This design was run with a modified .lib file in place of the original IHP SG13G2 PDK's. Gate delays, capacitances and power were changed (see the excerpt below), so these are not the results of the original IHP SG13G2. The PDK's .lef, .gds and wire RC files are unchanged.

`config.mk`:
```
export PLATFORM = ihp-sg13g2
export DESIGN_NAME = johnson_step_sequencer
export DESIGN_NICKNAME = d
export VERILOG_FILES = /design/src/rtl/johnson_step_sequencer_pkg.sv /design/src/rtl/johnson_step_sequencer_core.sv /design/src/rtl/johnson_step_sequencer.sv
export SDC_FILE = /design/constraint.sdc
export NUM_CORES = 1
export LEC_CHECK = 0
export BUFFER_PORTS_ARGS = -buffer_cell sg13g2_buf_2
export CORE_MARGIN = 20
export CORE_UTILIZATION = 25
export DETAILED_ROUTE_END_ITERATION = 10
export GPL_ROUTABILITY_DRIVEN = 1
export LIB_FILES = /design/modified/sg13g2_stdcell_typ_1p20V_25C.lib
export PLACE_DENSITY = 0.48
export SLEW_MARGIN = 15
export SYNTH_ARGS = -nofsm -noshare
export SYNTH_HDL_FRONTEND = slang
export SYNTH_SLANG_ARGS = --single-unit
```
`constraint.sdc`:
```
create_clock -name CLK -period 3.3 [get_ports CLK]
set_input_delay 0.165 -clock CLK [delete_from_list [all_inputs] [get_ports CLK]]
set_output_delay 0.165 -clock CLK [all_outputs]
set_load 0.005 [all_outputs]
```
`src/rtl/johnson_step_sequencer_pkg.sv`:
```
// Shared definitions for the Johnson step sequencer.
//   - seq_state_t    : controller states (IDLE / RUN / DONE_ST)
//   - WIDTH_DEF      : default Johnson register width
//   - CNT_W_DEF      : default step-counter width
//   - JMAX_W         : widest Johnson register the helper functions handle
//   - johnson_home   : all-ones code (phase 0) for a given width
//   - johnson_decode : one-hot phase of a code, all-zero when the code is illegal
//   - johnson_legal  : 1 when the code is one of the 2*width legal states
// Helpers work on JMAX_W-wide, zero-extended codes so they serve any WIDTH up to JMAX_W.
package johnson_seq_pkg;

  typedef enum logic [1:0] {
    IDLE    = 2'd0,
    RUN     = 2'd1,
    DONE_ST = 2'd2
  } seq_state_t;

  localparam int WIDTH_DEF = 8;
  localparam int CNT_W_DEF = 16;
  localparam int JMAX_W    = 32;

  function automatic logic [JMAX_W-1:0] johnson_home(input int width);
    logic [JMAX_W-1:0] h;
    h = '0;
    for (int i = 0; i < JMAX_W; i++) begin
      if (i < width) h[i] = 1'b1;
    end
    return h;
  endfunction

  // Phase k (k <= width): ones in the top width-k bits, zeros below.
  // Phase k (k >  width): k-width ones in the low bits.
  function automatic logic [2*JMAX_W-1:0] johnson_decode(input logic [JMAX_W-1:0] q,
                                                         input int width);
    logic [JMAX_W-1:0]   home;
    logic [JMAX_W-1:0]   code;
    logic [2*JMAX_W-1:0] ph;
    home = johnson_home(width);
    ph   = '0;
    for (int k = 0; k < 2*JMAX_W; k++) begin
      if (k < 2*width) begin
        if (k <= width) code = (home << k) & home;
        else            code = home >> (2*width - k);
        if (q == code) ph[k] = 1'b1;
      end
    end
    return ph;
  endfunction

  function automatic logic johnson_legal(input logic [JMAX_W-1:0] q, input int width);
    return |johnson_decode(q, width);
  endfunction

endpackage

```
`src/rtl/johnson_step_sequencer_core.sv`:
```
// johnson_core: WIDTH-bit Johnson (twisted-ring) register.
//   CLK   in  clock
//   RESET in  synchronous active-high reset, loads all ones (phase 0)
//   ADV   in  advance one phase: Q <= {Q[WIDTH-2:0], ~Q[WIDTH-1]}
//   HOME  in  load all ones; wins over ADV
//   Q     out register state
module johnson_core
  import johnson_seq_pkg::*;
#(
  parameter int WIDTH = WIDTH_DEF
) (
  input  logic             CLK,
  input  logic             RESET,
  input  logic             ADV,
  input  logic             HOME,
  output logic [WIDTH-1:0] Q
);

  always_ff @(posedge CLK) begin
    if (RESET || HOME) begin
      Q <= '1;
    end else if (ADV) begin
      Q <= {Q[WIDTH-2:0], ~Q[WIDTH-1]};
    end
  end

endmodule

```
`src/rtl/johnson_step_sequencer.sv`:
```
// johnson_step_sequencer: runs a Johnson phase counter for a programmed number of steps.
//   CLK    in   clock, rising edge
//   RESET  in   synchronous active-high reset
//   START  in   begin a run (IDLE only)
//   STEPS  in   step count, latched on accepted START
//   HOLD   in   pause advancing (RUN only)
//   STOP   in   abort the run (RUN only)
//   HOME   in   return counter to phase 0 (IDLE only)
//   Q      out  Johnson counter state
//   PHASE  out  one-hot phase decode of Q (combinational)
//   REMAIN out  steps still to do
//   BUSY   out  high while running
//   DONE   out  one-cycle pulse on normal completion
//   ERR    out  sticky illegal-state flag
// Optional build macro JOHNSON_CHECK_EN adds the illegal-state checker; without it
// ERR is tied low and an illegal Q simply keeps shifting.
module johnson_step_sequencer
  import johnson_seq_pkg::*;
#(
  parameter int WIDTH = WIDTH_DEF,
  parameter int CNT_W = CNT_W_DEF
) (
  input  logic               CLK,
  input  logic               RESET,
  input  logic               START,
  input  logic [CNT_W-1:0]   STEPS,
  input  logic               HOLD,
  input  logic               STOP,
  input  logic               HOME,
  output logic [WIDTH-1:0]   Q,
  output logic [2*WIDTH-1:0] PHASE,
  output logic [CNT_W-1:0]   REMAIN,
  output logic               BUSY,
  output logic               DONE,
  output logic               ERR
);

  seq_state_t          state;
  seq_state_t          state_nxt;
  logic [CNT_W-1:0]    remain_nxt;
  logic                adv;
  logic                home_ld;
  logic [WIDTH-1:0]    q;
  logic [JMAX_W-1:0]   q_ext;
  logic [2*JMAX_W-1:0] phase_full;
  logic                unused_decode;

  johnson_core #(.WIDTH(WIDTH)) u_core (
    .CLK   (CLK),
    .RESET (RESET),
    .ADV   (adv),
    .HOME  (home_ld),
    .Q     (q)
  );

  assign Q = q;

  always_comb begin
    q_ext = '0;
    q_ext[WIDTH-1:0] = q;
  end

  // The decoder already yields zero for illegal codes, so PHASE is blank on a bad Q.
  assign phase_full    = johnson_decode(q_ext, WIDTH);
  assign PHASE         = phase_full[2*WIDTH-1:0];
  assign unused_decode = ^phase_full;

`ifdef JOHNSON_CHECK_EN
  logic q_legal;
  logic err_set;
  assign q_legal = |phase_full;
`endif

  always_comb begin
    state_nxt  = state;
    remain_nxt = REMAIN;
    adv        = 1'b0;
    home_ld    = 1'b0;
`ifdef JOHNSON_CHECK_EN
    err_set    = 1'b0;
`endif
    case (state)
      IDLE: begin
        if (START) begin
          if (STEPS != '0) begin
            state_nxt  = RUN;
            remain_nxt = STEPS;
          end else begin
            state_nxt  = DONE_ST;
          end
        end else if (HOME) begin
          home_ld = 1'b1;
        end
      end
      RUN: begin
        if (STOP) begin
          state_nxt  = IDLE;
          remain_nxt = '0;
        end else if (!HOLD) begin
          adv        = 1'b1;
          remain_nxt = REMAIN - CNT_W'(1);
          if (REMAIN == CNT_W'(1)) state_nxt = DONE_ST;
        end
      end
      DONE_ST: begin
        state_nxt = IDLE;
      end
      default: begin
        state_nxt  = IDLE;
        remain_nxt = '0;
      end
    endcase
`ifdef JOHNSON_CHECK_EN
    // An illegal code overrides everything: reload phase 0 and abandon the run.
    if (!q_legal) begin
      state_nxt  = IDLE;
      remain_nxt = '0;
      adv        = 1'b0;
      home_ld    = 1'b1;
      err_set    = 1'b1;
    end
`endif
  end

  // BUSY/DONE are registered from the next state so they line up with the state itself.
  always_ff @(posedge CLK) begin
    if (RESET) begin
      state  <= IDLE;
      REMAIN <= '0;
      BUSY   <= 1'b0;
      DONE   <= 1'b0;
    end else begin
      state  <= state_nxt;
      REMAIN <= remain_nxt;
      BUSY   <= (state_nxt == RUN);
      DONE   <= (state_nxt == DONE_ST);
    end
  end

`ifdef JOHNSON_CHECK_EN
  always_ff @(posedge CLK) begin
    if (RESET) ERR <= 1'b0;
    else if (err_set) ERR <= 1'b1;
  end
`else
  assign ERR = 1'b0;
`endif

endmodule

```
`ihp-sg13g2_excerpts/config.mk`:
```
# Some lines of ihp-sg13g2/config.mk
# A value set with ?= is a default, which the design's own settings replace.
export DONT_USE_CELLS += \
sg13g2_lgcp_1 \
sg13g2_sighold \
sg13g2_slgcp_1 \
sg13g2_dfrbp_2
export IO_PLACER_V ?= Metal2
export IO_PLACER_H ?= Metal3
export MIN_ROUTING_LAYER    ?= Metal2
export MAX_ROUTING_LAYER    ?= Metal5
```
`ihp-sg13g2_excerpts/tech.lef`:
```
# Some lines of ihp-sg13g2/lef/sg13g2_tech.lef
LAYER Metal1
  TYPE ROUTING ;
  DIRECTION HORIZONTAL ;
  PITCH 0.42 ;
  WIDTH 0.16 ;
END Metal1
LAYER Metal2
  TYPE ROUTING ;
  DIRECTION VERTICAL ;
  PITCH 0.48 ;
  WIDTH 0.20 ;
END Metal2
LAYER Metal3
  TYPE ROUTING ;
  DIRECTION HORIZONTAL ;
  PITCH 0.42 ;
  WIDTH 0.20 ;
END Metal3
LAYER Metal4
  TYPE ROUTING ;
  DIRECTION VERTICAL ;
  PITCH 0.48 ;
  WIDTH 0.20 ;
END Metal4
LAYER Metal5
  TYPE ROUTING ;
  DIRECTION HORIZONTAL ;
  PITCH 0.42 ;
  WIDTH 0.20 ;
END Metal5
# Some lines of ihp-sg13g2/lef/sg13g2_stdcell.lef
SITE CoreSite
  CLASS CORE ;
  SIZE 0.48 BY 3.78 ;
END CoreSite
```
`ihp-sg13g2_excerpts/setRC.tcl`:
```
# Some lines of ihp-sg13g2/setRC.tcl
# Resistance in kohm and capacitance in pF, per um of wire. Final timing uses extracted values instead.
set_layer_rc -layer Metal2 -resistance 2.53519E-03 -capacitance 1.69121E-04
set_layer_rc -layer Metal3 -resistance 1.54329E-03 -capacitance 1.82832E-04
set_layer_rc -layer Metal4 -resistance 6.31424E-04 -capacitance 1.66454E-04
set_layer_rc -layer Metal5 -resistance 6.84051E-04 -capacitance 8.57431E-05
set_wire_rc -signal -resistance 2.07259E-03 -capacitance 1.73072E-04
set_wire_rc -clock -resistance 2.48603E-03 -capacitance 1.44812E-04
```
`ihp-sg13g2_excerpts/modified/cells.lib`:
```
/* modified .lib: these are not the original PDK's values */
/* An excerpt, not the whole library; the values are the modified ones that the flow read. Cells:
   for some kinds of gate, the type with the most instances after synthesis. It also covers part of
   the worst setup path after layout. Delay tables are given for some arcs of that path, cut to the
   rows and columns near its slews and loads. The other tables are samples, cut to their first index
   points. Everything else is left out. */
/* /design/modified/sg13g2_stdcell_typ_1p20V_25C.lib (modified) */
library (sg13g2_stdcell_typ_1p20V_25C) {
  delay_model : table_lookup;
  capacitive_load_unit (1,pf);
  leakage_power_unit : "1pW";
  time_unit : "1ns";
  voltage_unit : "1V";
  input_threshold_pct_fall : 50;
  input_threshold_pct_rise : 50;
  nom_voltage : 1.2;
  output_threshold_pct_fall : 50;
  output_threshold_pct_rise : 50;
  slew_lower_threshold_pct_fall : 20;
  slew_lower_threshold_pct_rise : 20;
  slew_upper_threshold_pct_fall : 80;
  slew_upper_threshold_pct_rise : 80;
  power_lut_template (POWER_7x7ds1) {
    variable_1 : input_transition_time;
    variable_2 : total_output_net_capacitance;
  }
  lu_table_template (TIMING_DELAY_7x7ds1) {
    variable_1 : input_net_transition;
    variable_2 : total_output_net_capacitance;
  }
  power_lut_template (passive_POWER_7x1ds1) {
    variable_1 : input_transition_time;
  }
  cell (sg13g2_a21oi_1) {
    area : 9.072;
    cell_leakage_power : 85.8578;
    pin (Y) {
      direction : "output";
      function : "!((A1*A2)+B1)";
      timing () {
        related_pin : "A1";
        timing_sense : negative_unate;
        timing_type : combinational;
        cell_rise (TIMING_DELAY_7x7ds1) {
          index_1 ("0.0186, 0.0966, 0.174");
          index_2 ("0.001, 0.0234");
          values ( \
            "0.041281, 0.157259", \
            "0.0639301, 0.185823", \
            "0.0763282, 0.209838" \
          );
        }
      }
      internal_power () {
        related_pin : "B1";
        rise_power (POWER_7x7ds1) {
          index_1 ("0.0186, 0.0966, 0.174");
          index_2 ("0.001, 0.0234, 0.039");
          values ( \
            "0.0040568, 0.00486621, 0.00479154", \
            "0.00394927, 0.00441602, 0.0045029", \
            "0.00422784, 0.00427754, 0.00438518" \
          );
        }
      }
    }
    pin (A1) {
      direction : "input";
      capacitance : 0.00370712;
      rise_capacitance : 0.00367268;
      fall_capacitance : 0.00374156;
    }
    pin (A2) {
      direction : "input";
      capacitance : 0.00375087;
      rise_capacitance : 0.00380786;
      fall_capacitance : 0.00369389;
    }
    pin (B1) {
      direction : "input";
      capacitance : 0.0035403;
      rise_capacitance : 0.00362702;
      fall_capacitance : 0.00345358;
    }
  }
  cell (sg13g2_and2_1) {
    area : 9.072;
    cell_leakage_power : 77.0616;
    pin (X) {
      direction : "output";
      function : "(A*B)";
      timing () {
        related_pin : "A";
        timing_sense : positive_unate;
        timing_type : combinational;
        cell_rise (TIMING_DELAY_7x7ds1) {
          index_1 ("0.0186, 0.0966");
          index_2 ("0.001, 0.0234");
          values ( \
            "0.0629826, 0.128328", \
            "0.0935628, 0.159833" \
          );
        }
      }
    }
    pin (A) {
      direction : "input";
      capacitance : 0.00355958;
      rise_capacitance : 0.00356212;
      fall_capacitance : 0.00355704;
    }
    pin (B) {
      direction : "input";
      capacitance : 0.00355057;
      rise_capacitance : 0.0036253;
      fall_capacitance : 0.00347584;
    }
  }
  cell (sg13g2_buf_1) {
    area : 7.2576;
    cell_leakage_power : 46.3331;
    pin (X) {
      direction : "output";
      function : "A";
      timing () {
        related_pin : "A";
        timing_sense : positive_unate;
        timing_type : combinational;
        cell_rise (TIMING_DELAY_7x7ds1) {
          index_1 ("0.0186, 0.0966");
          index_2 ("0.0234, 0.039, 0.0648");
          values ( \
            "0.114162, 0.157302, 0.228511", \
            "0.147736, 0.190946, 0.262043" \
          );
        }
      }
    }
    pin (A) {
      direction : "input";
      capacitance : 0.00239919;
      rise_capacitance : 0.00243029;
      fall_capacitance : 0.00236809;
    }
  }
  cell (sg13g2_buf_2) {
    area : 9.072;
    pin (X) {
      direction : "output";
      function : "A";
      timing () {
        related_pin : "A";
        timing_sense : positive_unate;
        timing_type : combinational;
        cell_rise (TIMING_DELAY_7x7ds1) {
          index_1 ("0.0186, 0.0966");
          index_2 ("0.001, 0.0468, 0.078");
          values ( \
            "0.0555076, 0.12494, 0.168267", \
            "0.0925733, 0.163076, 0.206356" \
          );
        }
      }
    }
    pin (A) {
      direction : "input";
      capacitance : 0.00277642;
      rise_capacitance : 0.00282278;
      fall_capacitance : 0.00273005;
    }
  }
  cell (sg13g2_dfrbpq_1) {
    area : 48.9888;
    cell_leakage_power : 224.627;
    pin (Q) {
      direction : "output";
      function : "IQ";
      timing () {
        related_pin : "CLK";
        timing_sense : non_unate;
        timing_type : rising_edge;
        cell_rise (TIMING_DELAY_7x7ds1) {
          index_1 ("0.0186, 0.0966, 0.174");
          index_2 ("0.001, 0.0234");
          values ( \
            "0.176633, 0.250358", \
            "0.219088, 0.293463", \
            "0.248094, 0.322332" \
          );
        }
      }
    }
    pin (CLK) {
      direction : "input";
      capacitance : 0.00329592;
      rise_capacitance : 0.00353353;
      fall_capacitance : 0.00301871;
      internal_power () {
        rise_power (passive_POWER_7x1ds1) {
          index_1 ("0.0186, 0.0966");
          values ( \
            "0.0150236, 0.0144983" \
          );
        }
      }
    }
    pin (D) {
      direction : "input";
      capacitance : 0.00168935;
      rise_capacitance : 0.00167734;
      fall_capacitance : 0.00170137;
    }
    pin (RESET_B) {
      direction : "input";
      capacitance : 0.00605313;
      rise_capacitance : 0.00606494;
      fall_capacitance : 0.00604327;
    }
    ff (IQ,IQN) {
      clear : "RESET_B'";
      clocked_on : "CLK";
      next_state : "D";
    }
  }
  cell (sg13g2_inv_1) {
    area : 5.4432;
    cell_leakage_power : 35.2818;
    pin (Y) {
      direction : "output";
      function : "!(A)";
      timing () {
        related_pin : "A";
        timing_sense : negative_unate;
        timing_type : combinational;
        cell_rise (TIMING_DELAY_7x7ds1) {
          index_1 ("0.0186, 0.0966, 0.174");
          index_2 ("0.001, 0.0234");
          values ( \
            "0.0215929, 0.0891417", \
            "0.0418251, 0.133748", \
            "0.0519323, 0.169082" \
          );
        }
      }
    }
    pin (A) {
      direction : "input";
      capacitance : 0.0028101;
      rise_capacitance : 0.00286082;
      fall_capacitance : 0.0027594;
    }
  }
  cell (sg13g2_nand2_1) {
    area : 7.2576;
    cell_leakage_power : 60.1217;
    pin (Y) {
      direction : "output";
      function : "!(A*B)";
      internal_power () {
        related_pin : "B";
        rise_power (POWER_7x7ds1) {
          index_1 ("0.0186, 0.0966");
          index_2 ("0.001, 0.0234, 0.039");
          values ( \
            "0.00306904, 0.00330117, 0.00326234", \
            "0.00282902, 0.00308699, 0.00309517" \
          );
        }
      }
    }
    pin (A) {
      direction : "input";
      capacitance : 0.00277049;
      rise_capacitance : 0.00281053;
      fall_capacitance : 0.00273045;
    }
    pin (B) {
      direction : "input";
      capacitance : 0.002859;
      rise_capacitance : 0.00297219;
      fall_capacitance : 0.00274579;
    }
  }
  cell (sg13g2_nand4_1) {
    area : 10.8864;
    pin (Y) {
      direction : "output";
      function : "!(A*B*C*D)";
      timing () {
        related_pin : "D";
        timing_sense : negative_unate;
        timing_type : combinational;
        cell_fall (TIMING_DELAY_7x7ds1) {
          index_1 ("0.0186, 0.0966, 0.174");
          index_2 ("0.001, 0.0234");
          values ( \
            "0.100377, 0.315677", \
            "0.131641, 0.350882", \
            "0.153065, 0.379258" \
          );
        }
      }
    }
    pin (A) {
      direction : "input";
      capacitance : 0.00275619;
      rise_capacitance : 0.00278637;
      fall_capacitance : 0.002726;
    }
    pin (B) {
      direction : "input";
      capacitance : 0.00288993;
      rise_capacitance : 0.0029827;
      fall_capacitance : 0.00279714;
    }
    pin (C) {
      direction : "input";
      capacitance : 0.00290791;
      rise_capacitance : 0.00301288;
      fall_capacitance : 0.00280293;
    }
    pin (D) {
      direction : "input";
      capacitance : 0.00287937;
      rise_capacitance : 0.00299642;
      fall_capacitance : 0.00276232;
    }
  }
  cell (sg13g2_nor2_1) {
    area : 7.2576;
    cell_leakage_power : 32.3402;
    pin (Y) {
      direction : "output";
      function : "!(A+B)";
    }
    pin (A) {
      direction : "input";
      capacitance : 0.00398329;
      rise_capacitance : 0.00394596;
      fall_capacitance : 0.00402063;
    }
    pin (B) {
      direction : "input";
      capacitance : 0.00382397;
      rise_capacitance : 0.00392053;
      fall_capacitance : 0.0037274;
    }
  }
  cell (sg13g2_nor3_1) {
    area : 9.072;
    pin (Y) {
      direction : "output";
      function : "!(A+B+C)";
      timing () {
        related_pin : "C";
        timing_sense : negative_unate;
        timing_type : combinational;
        cell_rise (TIMING_DELAY_7x7ds1) {
          index_1 ("0.0186, 0.0966, 0.174");
          index_2 ("0.001, 0.0234");
          values ( \
            "0.0362802, 0.168896", \
            "0.0527525, 0.188311", \
            "0.0636225, 0.208327" \
          );
        }
      }
    }
    pin (A) {
      direction : "input";
      capacitance : 0.00394438;
      rise_capacitance : 0.00389087;
      fall_capacitance : 0.00399788;
    }
    pin (B) {
      direction : "input";
      capacitance : 0.00395916;
      rise_capacitance : 0.00394657;
      fall_capacitance : 0.00397176;
    }
    pin (C) {
      direction : "input";
      capacitance : 0.00379738;
      rise_capacitance : 0.0038988;
      fall_capacitance : 0.00369596;
    }
  }
  cell (sg13g2_o21ai_1) {
    area : 9.072;
    cell_leakage_power : 67.1192;
    pin (Y) {
      direction : "output";
      function : "!((A1+A2)*B1)";
      timing () {
        related_pin : "A1";
        timing_sense : negative_unate;
        timing_type : combinational;
        cell_rise (TIMING_DELAY_7x7ds1) {
          index_1 ("0.0186, 0.0966, 0.174");
          index_2 ("0.001, 0.0234");
          values ( \
            "0.0735256, 0.24599", \
            "0.104883, 0.281635", \
            "0.125272, 0.312142" \
          );
        }
      }
    }
    pin (A1) {
      direction : "input";
      capacitance : 0.00428187;
      rise_capacitance : 0.00439951;
      fall_capacitance : 0.00416423;
    }
    pin (A2) {
      direction : "input";
      capacitance : 0.00424256;
      rise_capacitance : 0.00447998;
      fall_capacitance : 0.00400515;
    }
    pin (B1) {
      direction : "input";
      capacitance : 0.00407623;
      rise_capacitance : 0.00419052;
      fall_capacitance : 0.00396194;
    }
  }
  cell (sg13g2_or4_1) {
    area : 14.5152;
    cell_leakage_power : 54.608;
    pin (X) {
      direction : "output";
      function : "(A+B+C+D)";
      timing () {
        related_pin : "A";
        timing_sense : positive_unate;
        timing_type : combinational;
        cell_rise (TIMING_DELAY_7x7ds1) {
          index_1 ("0.0186, 0.0966, 0.174");
          index_2 ("0.001, 0.0234, 0.039");
          values ( \
            "0.06755, 0.137191, 0.181376", \
            "0.11063, 0.180118, 0.224318", \
            "0.140399, 0.211122, 0.255161" \
          );
        }
      }
    }
    pin (A) {
      direction : "input";
      capacitance : 0.00351948;
      rise_capacitance : 0.00353739;
      fall_capacitance : 0.00350156;
    }
    pin (B) {
      direction : "input";
      capacitance : 0.00339612;
      rise_capacitance : 0.00344386;
      fall_capacitance : 0.0033484;
    }
    pin (C) {
      direction : "input";
      capacitance : 0.00335157;
      rise_capacitance : 0.0034209;
      fall_capacitance : 0.00328225;
    }
    pin (D) {
      direction : "input";
      capacitance : 0.00323991;
      rise_capacitance : 0.00338174;
      fall_capacitance : 0.00309809;
    }
  }
  cell (sg13g2_tiehi) {
    area : 7.2576;
    cell_leakage_power : 40.6463;
    pin (L_HI) {
      direction : "output";
      function : "1";
    }
  }
  cell (sg13g2_xnor2_1) {
    area : 14.5152;
    cell_leakage_power : 91.5405;
    pin (Y) {
      direction : "output";
      function : "!(A^B)";
      timing () {
        related_pin : "A";
        timing_sense : non_unate;
        timing_type : combinational;
        cell_rise (TIMING_DELAY_7x7ds1) {
          index_1 ("0.0186, 0.0966, 0.174");
          index_2 ("0.001, 0.0234, 0.039");
          values ( \
            "0.0576599, 0.1976, 0.292928", \
            "0.0868541, 0.231698, 0.327412", \
            "0.10499, 0.261149, 0.35769" \
          );
        }
      }
    }
    pin (A) {
      direction : "input";
      capacitance : 0.00730833;
      rise_capacitance : 0.00735147;
      fall_capacitance : 0.00726518;
    }
    pin (B) {
      direction : "input";
      capacitance : 0.0066148;
      rise_capacitance : 0.00664249;
      fall_capacitance : 0.00658711;
    }
  }
}
```
# results with the modified .lib
* Cells and area after synthesis, for the excerpt's cell types
Cells by type:
- nand2_1 | count 27, total area 196.0 sq um
- dfrbpq_1 | count 26, total area 1273.7 sq um
- a21oi_1 | count 22, total area 199.6 sq um
- o21ai_1 | count 18, total area 163.3 sq um
- nor2_1 | count 18, total area 130.6 sq um
- nor3_1 | count 15, total area 136.1 sq um
- inv_1 | count 11, total area 59.9 sq um
- buf_1 | count 10, total area 72.6 sq um
- or4_1 | count 5, total area 72.6 sq um
- and2_1 | count 5, total area 45.4 sq um
- nand4_1 | count 4, total area 43.5 sq um
- xnor2_1 | count 3, total area 43.5 sq um
- tiehi | count 1, total area 7.3 sq um
- types not in the excerpt (19) | count 61, total area 747.2 sq um
- total | count 226, total area 3191.2 sq um

* Slew, load and delay along the final worst setup path
Loads are pin plus wire capacitance. Wire resistance can move a delay away from a plain table lookup.
Launch: path type register to output, clock arrival at the launching flip-flop 0.1956 ns
Arc by arc:
- dfrbpq_1 | arc CLK to Q, transitions rise to rise, wire delay to the input 0.0000 ns, input transition 0.0523 ns, load capacitance 0.0105 pF, cell delay 0.2264 ns, output arrival 0.4219 ns
- buf_1 | arc A to X, transitions rise to rise, wire delay to the input 0.0001 ns, input transition 0.0588 ns, load capacitance 0.0356 pF, cell delay 0.1650 ns, output arrival 0.5870 ns
- nand4_1 | arc D to Y, transitions rise to fall, wire delay to the input 0.0003 ns, input transition 0.1490 ns, load capacitance 0.0124 pF, cell delay 0.2605 ns, output arrival 0.8478 ns
- nand2b_1 | arc A_N to Y, transitions fall to fall, wire delay to the input 0.0001 ns, input transition 0.2156 ns, load capacitance 0.0154 pF, cell delay 0.2233 ns, output arrival 1.0713 ns
- nor3_1 | arc C to Y, transitions fall to rise, wire delay to the input 0.0002 ns, input transition 0.1228 ns, load capacitance 0.0040 pF, cell delay 0.0750 ns, output arrival 1.1465 ns
- buf_2 | arc A to X, transitions rise to rise, wire delay to the input 0.0000 ns, input transition 0.0676 ns, load capacitance 0.0110 pF, cell delay 0.0940 ns, output arrival 1.2405 ns
At the end point: arrival 1.2406 ns, required time 3.1350 ns, path slack 1.8944 ns

# results with the modified .lib
==> impl_results.md <==
- Status: completed
- Die H: 153 µm
- Max-slew violations: 0
- Max-fanout violation count: 0
- CP arrival: 1.24 ns
- Horiz. Die Dim: 153 µm
- Final HPWL DP: 6660 µm
- Number of antenna violations at the first check in global routing: 0
- Worst IR Drop VDD: 4840 µV
- Post-Place Worst Slack: 1.83 ns
- YS warnings: 1
- Num tapcells: 0
- Commonest non-fill, non-tap cell in the layout: buf_2
- Min cycle time layout: 1.41 ns
- Hold buffers post-CTS: 0
- FILL cells: 862
- Fin crit share: 42.6%
- First-pass GRT wire length: 12700 µm
- DRC: 0
- Synth Instances: 226
- Worst Skew: 0.00573 ns
- Nets: 344
- Post-route cell area: 4010 µm²
- Cell area after synthesis: 3190 µm²
- Placed insts: 315
- Clock buffer count from CTS: 5
- Synth unique cells: 32
- WS Path Type: flop to output pin
- Relative slew slack: 88.2%
- Post-CTS sizing: 0
- H-tree depth: 2
- Final hold violation count: 0
- DR iter-0 viols: 86
- Clock Tree Buf Depth: 2
- DR vias/cell: 5.77
- Crit end category: output pin
- Antenna Nets Post-Route: 0
- Core area: 12400 µm²
- Max Fanout on Critical Path: 8
- Global route overflow: 0
- WP data required: 3.13 ns
- Max Fclk: 0.711 GHz
- Clock latency on the worst-skew pair: 0.20 ns
- Setup TNS Final: 0 ns
- Clk pin slew, worst setup/hold paths: 0.05 ns
- Mean Syn Cell Area: 14.1 µm²
- Port Buffer Count: 63
- Starting Density: 25.8%
- Clock root cell: buf_4
- PD cells: 257 nW/µm²
- RSZ-0062 raised after global routing: false
- Pin count of the biggest net entering global routing: 9
- Fraction of layout cells with a size suffix above 1: 24.8%
- GRT Total Usage: 4.74%
- Hold Path Class: input pin to flop
- Finished Layout Cells: 322
- Pre-antenna DRT Iters: 4
- Num ports: 65
- Die Footprint: 23400 µm²
- Layout area overhead: 25.8%
- Final setup fails: 0
- Max Cap Viol: 0
- Vias in the first global route: 2060
- Most frequent cells in the layout: buf_2 (63), nand2_1 (27), dfrbpq_1 (26), tiehi (26), a21oi_1 (22)
- TritonCTS Sinks: 26
- CTS tree: built
- Via count: 1859
- Worst-Margin Slew: 0.296 ns
- Final worst-path setup slack: 1.89 ns
- DP Area: 3910 µm²
- Synth Register Bits: 26
- Sequential fraction of the synthesis area: 39.9%
- Routed WL: 8110 µm
- Post-CTS Setup Bufs: 0
- Leakage Power: 362 nW
- Routability congestion estimate: 0.532
- ANT cells: 0
- DR WL/cell: 25.2 µm
- Startpoint Class: flop
- Rows: 29
-- area by class of cell --
cell class              count  area [µm²]  area share [%]
multi-input cells         174        1710            42.6
inverters                  11        59.9            1.49
clock buffers               7         102            2.53
tie cells                  27         196            4.88
flip-flops and latches     26        1270            31.7
repair buffers             77         673            16.8
-- per-layer routing --
layer | vias up | wire (µm) | global-route usage, %
Metal5 | - | 0 | 0
Metal4 | 0 | 131 | 0.351
Metal3 | 23 | 4310 | 9.07
Metal2 | 847 | 3670 | 9.61
Metal1 | 989 | - | -
-- registers in the layout, summed over array words and instances (netlist names) --
| name | count |
|---|---|
| REMAIN | 16 |
| u_core.Q | 8 |
| DONE | 1 |
| state | 1 |
-- final timing paths --
| check | cells after the start | endpoint | start | slack [ns] |
|---|---|---|---|---|
| worst max-delay path | 5 | PHASE[3] | u_core.Q[5] | 1.89 |
| worst min-delay path | 2 | REMAIN[2] | RESET | 0.14 |
| worst max register to register | 5 | REMAIN[14] | REMAIN[4] | 1.91 |
| worst min register to register | 2 | REMAIN[11] | REMAIN[11] | 0.37 |
-- kinds of logic after synthesis --
family | count (synthesis) | synth area share [%]
and+or+nand+nor | 113 | 33.8
AOI/OAI and AO/OA | 55 | 17.0
DFF | 26 | 39.9
buffers and inverters | 24 | 6.08
xor gates and xnor gates | 6 | 2.73
other | 2 | 0.455
-- critical path, cell delays in order (launching register included) --
cell	delay, ns
dfrbpq_1	0.23
buf_1	0.16
nand4_1	0.26
nand2b_1	0.22
nor3_1	0.07
buf_2	0.09
-- power by group --
group          total (mW)  switching [mW]  internal [mW]
logic               0.182          0.0858         0.0959
registers           0.616          0.0211          0.594
clock network       0.233          0.0777          0.155
-- synthesized netlist by cell type --
master	number	share of area (%)
nor2b_1	4	1.1
tielo	1	0.23
nand3_1	9	2.6
nand2b_1	2	0.57
a21oi_1	22	6.3
nor4_2	4	2.7
a22oi_1	8	2.7
or3_1	1	0.40
or4_1	5	2.3
nor3_1	15	4.3
o21ai_1	18	5.1
inv_1	11	1.9
xnor2_1	3	1.4
a21oi_2	1	0.45
tiehi	1	0.23
nand2_2	1	0.34
a21o_1	4	1.6
buf_4	1	0.45
nand2_1	27	6.1
nor4_1	9	3.1
and2_1	5	1.4
buf_1	10	2.3
xor2_1	3	1.4
buf_8	2	1.5
or2_2	3	1.0
nand3b_1	4	1.6
nor2_2	1	0.34
nor2_1	18	4.1
a221oi_1	2	0.91
nand4_1	4	1.4
and4_1	1	0.45
dfrbpq_1	26	40
-- through the flow --
stage	total power, mW	util (%)	hold slack, ns
2_1_floorplan	0.741	-	0.221
3_3_place_gp	0.809	31.6	0.347
3_5_place_dp	0.807	31.6	0.350
4_1_cts	1.04	32.5	0.138
5_1_grt	1.07	32.5	0.140
6_report	1.03	32.5	0.144
Power figures use the tool's default switching activity.
